===== src/rtl/uart_rx_byte.sv =====
// UART receiver: 2-FF synchronised rx, start/data/odd-parity/stop framing,
// mid-bit sampling, valid/ready output with frame, parity and overrun pulses.
module uart_rx_byte #(
    parameter int BR         = 434,
    parameter int DATA_WIDTH = 8
) (
    input  logic                  clk,
    input  logic                  rst,
    input  logic                  rx,
    input  logic                  data_rdy,
    output logic [DATA_WIDTH-1:0] data,
    output logic                  data_vld,
    output logic                  parity_err,
    output logic                  frame_err,
    output logic                  overrun_err
);

    // state    | meaning
    // S_IDLE   | line idle, waiting for a falling edge on rx_s
    // S_START  | start bit; mid-bit high sample means glitch, back to idle
    // S_DATA   | DATA_WIDTH data bits, LSB first
    // S_PARITY | odd parity bit
    // S_STOP   | stop bit; frame is judged at its midpoint

    localparam int CW = $clog2(BR);
    localparam int BW = (DATA_WIDTH > 1) ? $clog2(DATA_WIDTH) : 1;
    localparam logic [CW-1:0] BR_HALF  = CW'(BR / 2);
    localparam logic [CW-1:0] BR_LAST  = CW'(BR - 1);
    localparam logic [BW-1:0] BIT_LAST = BW'(DATA_WIDTH - 1);

    typedef enum logic [2:0] {
        S_IDLE,
        S_START,
        S_DATA,
        S_PARITY,
        S_STOP
    } state_t;

    state_t                  state, state_nxt;
    logic                    rx_meta, rx_s, rx_s_d;
    logic [CW-1:0]           br_cnt, br_cnt_nxt;
    logic [BW-1:0]           bit_cnt, bit_cnt_nxt;
    logic [DATA_WIDTH-1:0]   shreg, shreg_nxt;
    logic                    p_bit, p_bit_nxt;
    logic [DATA_WIDTH-1:0]   data_nxt;
    logic                    data_vld_nxt;
    logic                    parity_err_nxt, frame_err_nxt, overrun_err_nxt;
    logic                    fall, sample, last;

    always_ff @(posedge clk or posedge rst) begin
        if (rst) begin
            rx_meta <= 1'b1;
            rx_s    <= 1'b1;
            rx_s_d  <= 1'b1;
        end else begin
            rx_meta <= rx;
            rx_s    <= rx_meta;
            rx_s_d  <= rx_s;
        end
    end

    assign fall   = rx_s_d & ~rx_s;
    assign sample = (br_cnt == BR_HALF);
    assign last   = (br_cnt == BR_LAST);

    always_ff @(posedge clk or posedge rst) begin
        if (rst) begin
            state       <= S_IDLE;
            br_cnt      <= '0;
            bit_cnt     <= '0;
            shreg       <= '0;
            p_bit       <= 1'b0;
            data        <= '0;
            data_vld    <= 1'b0;
            parity_err  <= 1'b0;
            frame_err   <= 1'b0;
            overrun_err <= 1'b0;
        end else begin
            state       <= state_nxt;
            br_cnt      <= br_cnt_nxt;
            bit_cnt     <= bit_cnt_nxt;
            shreg       <= shreg_nxt;
            p_bit       <= p_bit_nxt;
            data        <= data_nxt;
            data_vld    <= data_vld_nxt;
            parity_err  <= parity_err_nxt;
            frame_err   <= frame_err_nxt;
            overrun_err <= overrun_err_nxt;
        end
    end

    always_comb begin
        state_nxt       = state;
        br_cnt_nxt      = last ? '0 : br_cnt + 1'b1;
        bit_cnt_nxt     = bit_cnt;
        shreg_nxt       = shreg;
        p_bit_nxt       = p_bit;
        data_nxt        = data;
        data_vld_nxt    = data_vld & ~data_rdy;
        parity_err_nxt  = 1'b0;
        frame_err_nxt   = 1'b0;
        overrun_err_nxt = 1'b0;

        case (state)
            S_IDLE: begin
                br_cnt_nxt = '0;
                if (fall) state_nxt = S_START;
            end
            S_START: begin
                if (sample && rx_s) begin
                    state_nxt  = S_IDLE;
                    br_cnt_nxt = '0;
                end else if (last) begin
                    state_nxt   = S_DATA;
                    bit_cnt_nxt = '0;
                end
            end
            S_DATA: begin
                if (sample) shreg_nxt[bit_cnt] = rx_s;
                if (last) begin
                    if (bit_cnt == BIT_LAST) state_nxt = S_PARITY;
                    else bit_cnt_nxt = bit_cnt + 1'b1;
                end
            end
            S_PARITY: begin
                if (sample) p_bit_nxt = rx_s;
                if (last) state_nxt = S_STOP;
            end
            S_STOP: begin
                // Leaving at mid-stop leaves half a bit to catch the next start edge.
                if (sample) begin
                    state_nxt  = S_IDLE;
                    br_cnt_nxt = '0;
                    if (!rx_s) begin
                        frame_err_nxt = 1'b1;
                    end else if (p_bit != ~^shreg) begin
                        parity_err_nxt = 1'b1;
                    end else if (data_vld && !data_rdy) begin
                        overrun_err_nxt = 1'b1;
                    end else begin
                        data_nxt     = shreg;
                        data_vld_nxt = 1'b1;
                    end
                end
            end
            default: begin
                state_nxt  = S_IDLE;
                br_cnt_nxt = '0;
            end
        endcase
    end

endmodule


===== config.mk =====
export PLATFORM = ihp-sg13g2
export DESIGN_NAME = uart_rx_byte
export DESIGN_NICKNAME = d
export VERILOG_FILES = /design/src/rtl/uart_rx_byte.sv
export SDC_FILE = /design/constraint.sdc
export NUM_CORES = 1
export LEC_CHECK = 0
export BUFFER_PORTS_ARGS = -buffer_cell sg13g2_buf_4
export CAP_MARGIN = 20
export CORE_MARGIN = 25
export CORE_UTILIZATION = 50
export DETAILED_ROUTE_END_ITERATION = 10
export HOLD_SLACK_MARGIN = 0.12
export PLACE_DENSITY = 0.7
export SLEW_MARGIN = 20
export SYNTH_ARGS = -nofsm -noshare
export SYNTH_HDL_FRONTEND = slang
export SYNTH_SLANG_ARGS = --single-unit

===== constraint.sdc =====
create_clock -name clk -period 2.8 [get_ports clk]
set_input_delay 0.56 -clock clk [delete_from_list [all_inputs] [get_ports clk]]
set_output_delay 0.56 -clock clk [all_outputs]
set_load 0.03 [all_outputs]

==> run_results.csv, run 1 <==
group,metric,value,unit
sta,timing.fmax,719,MHz
die,coreArea,6480,sq um
power,intPower,0.000950,W
global_route,antenna_found_initial,0,
final_layout,fin_area,3760,sq um
clock_tree,cts.sinks,39,
drt,drt-total-wl,5040,microns
worst_setup_path,worst-setup-path-type,"flop to flop",
clock_tree,cts-buffers-inserted,9,
placement,hpwl,3810,microns
sta,drv_fanout,0,
yosys,synth_area_leaders,"dfrbpq_1, mux2_1, xnor2_1",
yosys,synth_area_leader_cell,"dfrbpq_1",
placement,gp_congestion,0.503,
hold_path,holdPathStages,0,
worst_setup_path,crit_top_cell,"xnor2_1",
die,rows,21,
yosys,synth_cell_types,28,
hold_path,hold_start,"rx_meta",
clock_tree,cts_root_buffer,"buf_4",
clock_tree,cts_buffer_depth,2,
yosys,synthFlopType,"dfrbpq_1",
drt,drc,0,
final_layout,nNetsFinal,213,
power,p_comb_share,9.3,%
hold_path,min_to,"rx_s",
worst_setup_path,r2r_start,"shreg[6]",
sta,finClkSkew,0.00283,ns
die,start_util,52.4,%
die,io_pins,16,
placement,place_inst,198,
worst_setup_path,crit_chain,"xnor2_1 > xnor2_1 > xnor2_1 > xnor2_1 > and4_1 > mux2_1",
power,clockPowerShare,20.6,%
final_layout,n_antenna_cell,0,
final_layout,regArea,1910,sq um
sta,fin_crit_sh,49.6,%
sta,hold_viol_final,0,
run,cap_violations,0,
placement,port_buffers,15,
worst_setup_path,path_buf_inv,0,
die,fp.dieW,132,microns
drt,wl_per_cell,24.2,microns
sta,finalSetupViolCount,0,
final_layout,syn2layout_area_growth,11.0,%
die,die_area,17500,sq um
worst_setup_path,crit_fanout,8,
hold_path,min_path_type,"flop to flop",
yosys,syn_area,3390,sq um
worst_setup_path,cp_slowest_stage_delay,0.34,ns
global_route,grt_pass1_vias,1403,
global_route,grt_pass1_wl,8250,microns
yosys,synthMostInstantiatedCell,"dfrbpq_1",
final_layout,final_layout_size_suffix_gt1_share,13.5,%
status,outcome,"finished clean",
die,die_h,132,microns
worst_setup_path,cp-end-kind,"flop",
worst_setup_path,r2r_end,"data[3]",
power,power_density,307,nW/um^2
yosys,netlist_instances,179,
global_route,grt_use_total,4.26,%
clock_tree,cts_tree,"built",
worst_setup_path,start_kind,"flop",
worst_setup_path,reg2reg_depth,6,
drt,vias,1271,
sta,final_max_slew_viol_count,0,
sta,period_minus_slack,1.39,ns
sta,relSlewSlack,90.3,%
global_route,grt_max_degree,9,
clock_tree,clk_pin_slew,0.04,ns
final_layout,multiInputGateArea,1370,sq um
worst_setup_path,cp_top_family,"XOR/XNOR gates",
clock_tree,cts_hold_buf,0,
die,taps,0,
power,p_sw,0.000208,W
power,pwr-share-seq,70.0,%
sta,tightest_slew,0.244,ns
clock_tree,cts_setup_buffers,0,
drt,drt-initial-drc-count,42,
drt,firstDrtPassIters,4,
sta,tns,0,ns
yosys,synth_top_area_share,56.3,%
yosys,synth.net_count,183,
placement,placed_cell_area,3630,sq um
yosys,synth_common_cells,"dfrbpq_1, nor2_1, mux2_1, nand2_1, xnor2_1",
yosys,ys_ff_latch,39,
power,cellLeakagePower,188,nW
yosys,yosysWarningCount,1,
worst_setup_path,ff2ff_setup_slack,1.41,ns
drt,drtAntennaViolNets,0,
clock_tree,cts-resized-gates,0,
final_layout,instances_no_fill,208,
sta,rsz0062_at_grt,"no",
power,peakVddDrop,3060,uV
clock_tree,clock_latency,0.22,ns
clock_tree,cts_htree_levels,3,
global_route,overflow,0,
worst_setup_path,cpMaxStageDelayCell,"and4_1",
drt,viasPerCell,6.11,
final_layout,fill_cells,346,
yosys,syn_avg_cell_area,19.0,sq um
worst_setup_path,crit_required,2.91,ns
worst_setup_path,arrival,1.50,ns
power,switching_share,17.9,%
yosys,seq_area_frac_synth,56.3,%
per-layer routing:
layer / GRT usage, % / up-vias / routed length [microns]
Metal4: 0 / 0 / 110
Metal3: 7.21 / 11 / 2400
Metal5: 0 / - / 0
Metal1: - / 689 / -
Metal2: 10.1 / 571 / 2530
registers in the layout, summed over array words and instances (netlist names):
| register | count |
|---|---|
| br_cnt | 9 |
| data | 8 |
| shreg | 8 |
| bit_cnt | 3 |
| state | 3 |
| data_vld | 1 |
| frame_err | 1 |
| overrun_err | 1 |
| p_bit | 1 |
| parity_err | 1 |
| rx_meta | 1 |
| rx_s | 1 |
| rx_s_d | 1 |
power groups by stage:
stage / Clock [W] / Sequential (W) / Combinational (W)
4_1_cts: 0.000247 / 0.000811 / 0.000107
6_report: 0.000239 / 0.000811 / 0.000108
5_1_grt: 0.000269 / 0.000813 / 0.000121
3_3_place_gp: 0 / 0.000817 / 0.000103
2_1_floorplan: 0 / 0.000813 / 0.0000825
3_5_place_dp: 0 / 0.000820 / 0.000106
cells by family (layout without fill, tap and decap cells):
family	count (synthesis)	after routing	share of synthesized area (%)
flops	39	39	56.3
mux	17	17	9.09
xor+xnor	17	17	7.27
buf+inv	16	45	3.21
compound gates	16	16	4.81
simple gates	74	74	19.3
metrics by stage:
stage / utilization [%] / power [W] / worst slack, ns / hold slack, ns
3_3_place_gp: 56.0 / 0.000921 / 1.39 / 0.187
5_1_grt: 58.1 / 0.00120 / 1.30 / 0.205
6_report: 58.1 / 0.00116 / 1.41 / 0.196
4_1_cts: 58.1 / 0.00116 / 1.37 / 0.197
3_5_place_dp: 56.0 / 0.000926 / 1.39 / 0.186
2_1_floorplan: - / 0.000896 / 1.35 / 0.184
final cells by class:
class / count / area share, %
clock buffer: 9 / 3.47
clock inverter: 1 / 0.145
inverter: 10 / 1.45
multi-input combinational: 124 / 36.5
sequential: 39 / 50.7
timing repair buffer: 25 / 7.71
how the worst max path moves through the flow:
stage | cells after the start | start | end
2_1_floorplan | 1 | rst | bit_cnt[0]
4_1_cts | 6 | shreg[6] | data[2]
3_3_place_gp | 6 | shreg[0] | data[3]
3_5_place_dp | 6 | shreg[6] | data[2]
5_1_grt | 6 | br_cnt[3] | shreg[3]
6_report | 6 | shreg[6] | data[3]
worst reg2reg max path, stage by stage (launching register included):
cell      delay, ns
dfrbpq_1       0.21
xnor2_1        0.11
xnor2_1        0.12
xnor2_1        0.12
xnor2_1        0.17
and4_1         0.34
mux2_1         0.21
cells in the final DEF, fill, tap and decap left out:
cell       n
and4_1     1
a21oi_1    4
nand3_1   10
nand3b_1   1
or2_1      3
and2_1     3
buf_1     10
nor2_1    18
buf_4     24
nor4_2     1
nor3_2     2
inv_1     11
dfrbpq_1  39
a221oi_1   1
nor3_1     5
and2_2     1
nand4_1    2
o21ai_1    7
nor2b_1    3
a21o_1     3
a22oi_1    1
nand2_1   16
xor2_1     6
nand2b_1   6
xnor2_1   11
nor4_1     2
mux2_1    17
Power figures use the tool's default switching activity.
==> run 2: changes to the inputs <==
--- a/config.mk
+++ b/config.mk
@@ -5,13 +5,14 @@
 export SDC_FILE = /design/constraint.sdc
 export NUM_CORES = 1
 export LEC_CHECK = 0
+export ABC_AREA = 1
 export BUFFER_PORTS_ARGS = -buffer_cell sg13g2_buf_4
 export CAP_MARGIN = 20
 export CORE_MARGIN = 25
 export CORE_UTILIZATION = 50
 export DETAILED_ROUTE_END_ITERATION = 10
 export HOLD_SLACK_MARGIN = 0.12
-export PLACE_DENSITY = 0.7
+export PLACE_DENSITY = 0.72
 export SLEW_MARGIN = 20
 export SYNTH_ARGS = -nofsm -noshare
 export SYNTH_HDL_FRONTEND = slang
==> constraint.sdc (replaced) <==
create_clock -name clk -period 1.2 [get_ports clk]
set_input_delay 0.24 -clock clk [delete_from_list [all_inputs] [get_ports clk]]
set_output_delay 0.24 -clock clk [all_outputs]
set_load 0.03 [all_outputs]
==> run 2 against run 1 <==
Compared with the run above: hold slack hardly changed; clock power is 130% higher; global-route usage is 0.13 points lower; via count is 19% higher; critical path type unchanged; largest power group unchanged.
==> run_results.csv, run 2 <==
group,metric,value,unit
global_route,grt_pass1_vias,1493,
worst_setup_path,reg2reg_depth,9,
final_layout,nNetsFinal,276,
yosys,syn_area,3530,sq um
hold_path,min_path_type,"flop to flop",
final_layout,max_flop_register,"br_cnt",
die,die_h,134,microns
yosys,synthMostInstantiatedCell,"nand2_1",
placement,place_inst,257,
sta,tns,0,ns
final_layout,final_layout_size_suffix_gt1_share,20.7,%
sta,finalSetupViolCount,0,
yosys,yosysWarningCount,1,
sta,whs,0.196,ns
run,cap_violations,0,
clock_tree,clock_latency,0.22,ns
die,start_util,53.3,%
global_route,antenna_found_initial,0,
drt,drtAntennaViolNets,0,
sta,timing.fmax,892,MHz
clock_tree,cts-buffers-inserted,9,
sta,final_max_slew_viol_count,0,
yosys,synth_top_area_share,54.1,%
final_layout,final_cell_mix,"nand2_1, dfrbpq_1, buf_4, nor2_1, inv_1",
die,io_pins,16,
global_route,metal3_usage,7.12,%
yosys,ys_ff_latch,39,
power,peakVddDrop,10800,uV
worst_setup_path,crit_required,1.30,ns
sta,fin_crit_sh,93.4,%
final_layout,top_regs,"br_cnt: 9 flops, data: 8 flops, shreg: 8 flops",
sta,finClkSkew,0.00399,ns
yosys,synth_cell_types,26,
die,fp.dieW,134,microns
status,outcome,"finished clean",
worst_setup_path,arrival,1.22,ns
final_layout,largest_reg_flops,9,
die,taps,0,
placement,port_buffers,15,
sta,drv_fanout,0,
worst_setup_path,worst-setup-path-type,"flop to flop",
clock_tree,cts_htree_levels,3,
drt,viasPerCell,5.60,
drt,vias,1518,
yosys,synthFlopType,"dfrbpq_1",
final_layout,layout_commonest_cell,"nand2_1",
yosys,synth_area_leader_cell,"dfrbpq_1",
hold_path,holdPathStages,0,
final_layout,instances_no_fill,271,
global_route,top_usage_layer,"Metal2",
clock_tree,cts_buffer_depth,2,
clock_tree,cts_tree,"built",
placement,hpwl,3920,microns
global_route,globalRoutemetal2Util,9.64,%
die,rows,21,
drt,drt-total-wl,5100,microns
drt,drt-initial-drc-count,79,
yosys,synth.net_count,235,
sta,relSlewSlack,91.1,%
power,power_density,727,nW/um^2
global_route,grt_pass1_wl,8150,microns
global_route,grt_max_degree,9,
sta,tightest_slew,0.223,ns
global_route,metal4_usage,0,%
global_route,overflow,0,
yosys,syn_avg_cell_area,15.3,sq um
drt,drc,0,
drt,wl_per_cell,18.8,microns
yosys,synth_common_cells,"nand2_1, dfrbpq_1, nor2_1, inv_1, nor3_1",
die,coreArea,6630,sq um
placement,gp_congestion,0.499,
yosys,seq_area_frac_synth,54.1,%
sta,rsz0062_at_grt,"yes",
clock_tree,cts.sinks,39,
yosys,synth_area_leaders,"dfrbpq_1, nand2_1, nor2_1",
sta,hold_viol_final,0,
clock_tree,clk_pin_slew,0.04,ns
final_layout,n_antenna_cell,0,
global_route,grt_use_total,4.12,%
sta,period_minus_slack,1.12,ns
power,cellLeakagePower,178,nW
worst_setup_path,cp-end-kind,"flop",
drt,firstDrtPassIters,4,
die,die_area,18000,sq um
final_layout,fill_cells,363,
worst_setup_path,start_kind,"flop",
final_layout,syn2layout_area_growth,14.6,%
worst_setup_path,crit_fanout,8,
yosys,netlist_instances,231,
clock_tree,cts_root_buffer,"buf_4",
## run 2: cell count changes in the layout (fill, tap and decap cells not counted), moves of 5 or more
| cell | change |
|---|---|
| nand2_2 | +10 |
| nor3_1 | +9 |
| nand2_1 | +38 |
| dfrbpq_2 | +6 |
| inv_1 | +13 |
| nor2_1 | +8 |
| xor2_1 | -5 |
| dfrbpq_1 | -6 |
| mux2_1 | -17 |
| nand4_1 | +6 |
| xnor2_1 | -6 |
| nor2_2 | +5 |
## run 2: final timing paths
path / from / endpoint / slack (ns)
worst max-delay path: br_cnt[4] / data[0] / 0.08
worst min-delay path: rx_meta / rx_s / 0.20
worst max register to register: br_cnt[4] / data[0] / 0.08
worst min register to register: rx_meta / rx_s / 0.20
max in group asynchronous: rst / shreg[5] / 0.57
min in group asynchronous: rst / br_cnt[4] / 0.34
## run 2: timing repair
| action | in CTS | in global routing |
|---|---|---|
| hold buffers | 0 | 1 |
| hold endpoints to repair | 0 | 1 |
| gates resized for setup | 0 | 13 |
| endpoints found under the setup margin | 0 | 15 |
| setup buffers | 0 | 3 |
## run 2: logic make-up after synthesis
group	after synthesis	synth area share, %
simple gates	139	33.1
buf+inv	30	5.86
xor+xnor	6	2.47
compound gates	17	4.47
flops	39	54.1
## run 2: area by class of cell
type	instances	area, sq um	share of cell area, %
Multi-Input combinational cell	162	1430	35.4
Sequential cell	39	1920	47.5
Clock buffer	9	131	3.23
Inverter	25	143	3.54
Timing Repair Buffer	35	414	10.2
Clock inverter	1	5.44	0.134
## run 2: metrics by stage
step	total power, W	cell area [sq um]	worst slack [ns]	utilization (%)
3_3_place_gp	0.00239	3830	0.121	57.8
3_5_place_dp	0.00239	3830	0.0730	57.8
4_1_cts	0.00294	3970	0.0626	59.9
5_1_grt	0.00308	4050	-0.0185	61.1
2_1_floorplan	0.00227	3530	0.0735	-
6_report	0.00294	4050	0.0791	61.1
## run 2: report_power, final
group	internal [W]	switching, W	total, W
Clock	0.000277	0.000270	0.000547
Combinational	0.000159	0.000295	0.000454
Sequential	0.00189	0.0000556	0.00194
## run 2: critical path, stage by stage (launching register included)
cell,delay [ns]
dfrbpq_2,0.20
inv_4,0.03
nor2_2,0.04
nand3_1,0.09
nor3_2,0.13
nand2_2,0.07
nor2_2,0.10
buf_2,0.15
nand4_1,0.14
nand2_2,0.05
## run 2: metal layers
metal / routed length, microns / vias to the layer above
Metal1: - / 853
Metal2: 2570 / 649
Metal3: 2450 / 16
Metal4: 81 / 0
Metal5: 0 / -
==> run 3: changes to the inputs <==
--- a/config.mk
+++ b/config.mk
@@ -5,14 +5,13 @@
 export SDC_FILE = /design/constraint.sdc
 export NUM_CORES = 1
 export LEC_CHECK = 0
-export ABC_AREA = 1
 export BUFFER_PORTS_ARGS = -buffer_cell sg13g2_buf_4
 export CAP_MARGIN = 20
 export CORE_MARGIN = 25
 export CORE_UTILIZATION = 50
 export DETAILED_ROUTE_END_ITERATION = 10
 export HOLD_SLACK_MARGIN = 0.12
-export PLACE_DENSITY = 0.72
+export PLACE_DENSITY = 0.73
 export SLEW_MARGIN = 20
 export SYNTH_ARGS = -nofsm -noshare
 export SYNTH_HDL_FRONTEND = slang
==> run 3 against run 2 <==
Compared with the run above: critical path depth fell by 2; the flow now finishes with violations (setup timing); register-to-register slack got worse by 0.08 ns; critical endpoint is now data[4]; hold slack gained 0.0019 ns; die area decreased by 2.5%; clock skew is 0.0017 ns higher; highest routed layer unchanged; via count fell by 8.8%; critical path type unchanged.
==> run_results.csv, run 3 (synthesis gave the netlist of run 1 again) <==
group,metric,value,unit
power,pwr-share-seq,68.3,%
power,peakVddDrop,4590,uV
clock_tree,cts_tree,"built",
run,cap_violations,0,
sta,tightest_slew,0.229,ns
sta,period_minus_slack,1.20,ns
status,outcome,"finished with violations",
power,clockPowerShare,19.9,%
sta,rsz0062_at_grt,"yes",
clock_tree,cts_htree_levels,3,
sta,relSlewSlack,90.9,%
worst_setup_path,worst-setup-path-type,"flop to flop",
drt,wl_per_cell,21.7,microns
power,power_density,666,nW/um^2
power,cellLeakagePower,175,nW
sta,final_max_slew_viol_count,0,
final_layout,layout_commonest_cell,"dfrbpq_1",
drt,vias,1384,
clock_tree,clk_pin_slew,0.04,ns
drt,viasPerCell,5.74,
global_route,grt_max_degree,9,
status,violations,"setup timing",
final_layout,final_cell_mix,"dfrbpq_1, buf_1, buf_4, mux2_1, nor2_1",
placement,port_buffers,15,
drt,metal3_length,2410,microns
final_layout,instances_no_fill,241,
drt,drt-initial-drc-count,46,
final_layout,n_antenna_cell,0,
power,p_sw,0.000490,W
final_layout,syn2layout_area_growth,21.4,%
worst_setup_path,crit_fanout,8,
global_route,grt_pass1_wl,8660,microns
drt,wl_metal2,2730,microns
placement,place_inst,225,
sta,fin_crit_sh,100,%
die,die_h,132,microns
worst_setup_path,start_kind,"flop",
die,taps,0,
sta,hold_viol_final,0,
clock_tree,cts_root_buffer,"buf_4",
placement,placed_cell_area,3850,sq um
hold_path,min_path_type,"flop to flop",
global_route,grt_use_total,4.40,%
placement,gp_congestion,0.512,
final_layout,top_regs,"br_cnt: 9 flops, data: 8 flops, shreg: 8 flops",
final_layout,utilization,63.6,%
global_route,antenna_found_initial,0,
global_route,grt_pass1_vias,1466,
worst_setup_path,crit_required,1.31,ns
final_layout,max_flop_register,"br_cnt",
die,rows,21,
die,io_pins,16,
sta,finClkSkew,0.00564,ns
clock_tree,clock_latency,0.22,ns
drt,drt-total-wl,5240,microns
drt,drtAntennaViolNets,0,
placement,hpwl,4110,microns
sta,drv_fanout,0,
final_layout,final_layout_size_suffix_gt1_share,23.7,%
clock_tree,cts_buffer_depth,2,
global_route,overflow,0,
drt,drc,0,
clock_tree,cts-buffers-inserted,9,
die,fp.dieW,132,microns
power,switching_share,17.9,%
final_layout,largest_reg_flops,9,
worst_setup_path,cp-end-kind,"flop",
clock_tree,cts.sinks,39,
worst_setup_path,arrival,1.31,ns
drt,metal4_length,89,microns
sta,tns,-0.00403,ns
die,die_area,17500,sq um
final_layout,nNetsFinal,246,
power,intPower,0.00225,W
sta,whs,0.197,ns
drt,firstDrtPassIters,4,
die,start_util,52.4,%
sta,setup_slack,-0.00403,ns
power,p_comb_share,11.7,%
sta,timing.fmax,831,MHz
sta,finalSetupViolCount,1,
die,coreArea,6480,sq um
final_layout,fin_area,4120,sq um
-- run 3: area by class of cell --
class                      instances  area, sq um
clock buffer                       9          131
timing repair buffer              58          581
clock inverter                     1         5.44
inverter                          10         56.2
multi-input combinational        124         1430
sequential                        39         1920
fill                             307         2360
-- run 3: worst paths after layout --
kind,start,end,slack (ns),cells after the start
max reg2reg,shreg[1],data[4],-0.004,7
max in group asynchronous,rst,data[3],0.62,3
min in group asynchronous,rst,data[0],0.30,2
min,rx_meta,rx_s,0.20,0
max,shreg[1],data[4],-0.004,7
min reg2reg,rx_meta,rx_s,0.20,0
-- run 3: per-stage QoR --
stage | worst slack, ns | power, W
2_1_floorplan | 0.00112 | 0.00209
3_3_place_gp | -0.0314 | 0.00218
3_5_place_dp | -0.0446 | 0.00220
4_1_cts | -0.0220 | 0.00274
5_1_grt | -0.122 | 0.00285
6_report | -0.00403 | 0.00274
-- run 3: routing by layer --
layer / up-vias / GRT usage, % / part of all wire (%)
Metal1: 757 / - / -
Metal2: 611 / 10.6 / 52
Metal3: 16 / 7.36 / 46
Metal4: 0 / 0 / 1.7
Metal5: - / 0 / 0
-- run 3: what timing repair did --
item / 4_1_cts / 5_1_grt
setup buffers: 1 / 5
endpoints found under the hold margin: 0 / 1
endpoints found under the setup margin: 10 / 28
hold buffers: 0 / 1
resized for setup: 5 / 18
pin swaps: 5 / 16
-- run 3: critical path: stages (launching register included) --
cell and delay, ns:
dfrbpq_2 0.20, xnor2_1 0.11, xnor2_1 0.12, xnor2_1 0.11
xnor2_1 0.12, and4_1 0.18, buf_8 0.10, mux2_1 0.15
-- run 3: power by group through the flow --
stage	Combinational, W	Clock [W]	Sequential (W)
global placement	0.000289	0	0.00189
finish	0.000322	0.000547	0.00187
floorplan	0.000192	0	0.00190
global route	0.000359	0.000613	0.00188
CTS	0.000307	0.000560	0.00187
detailed placement	0.000303	0	0.00189
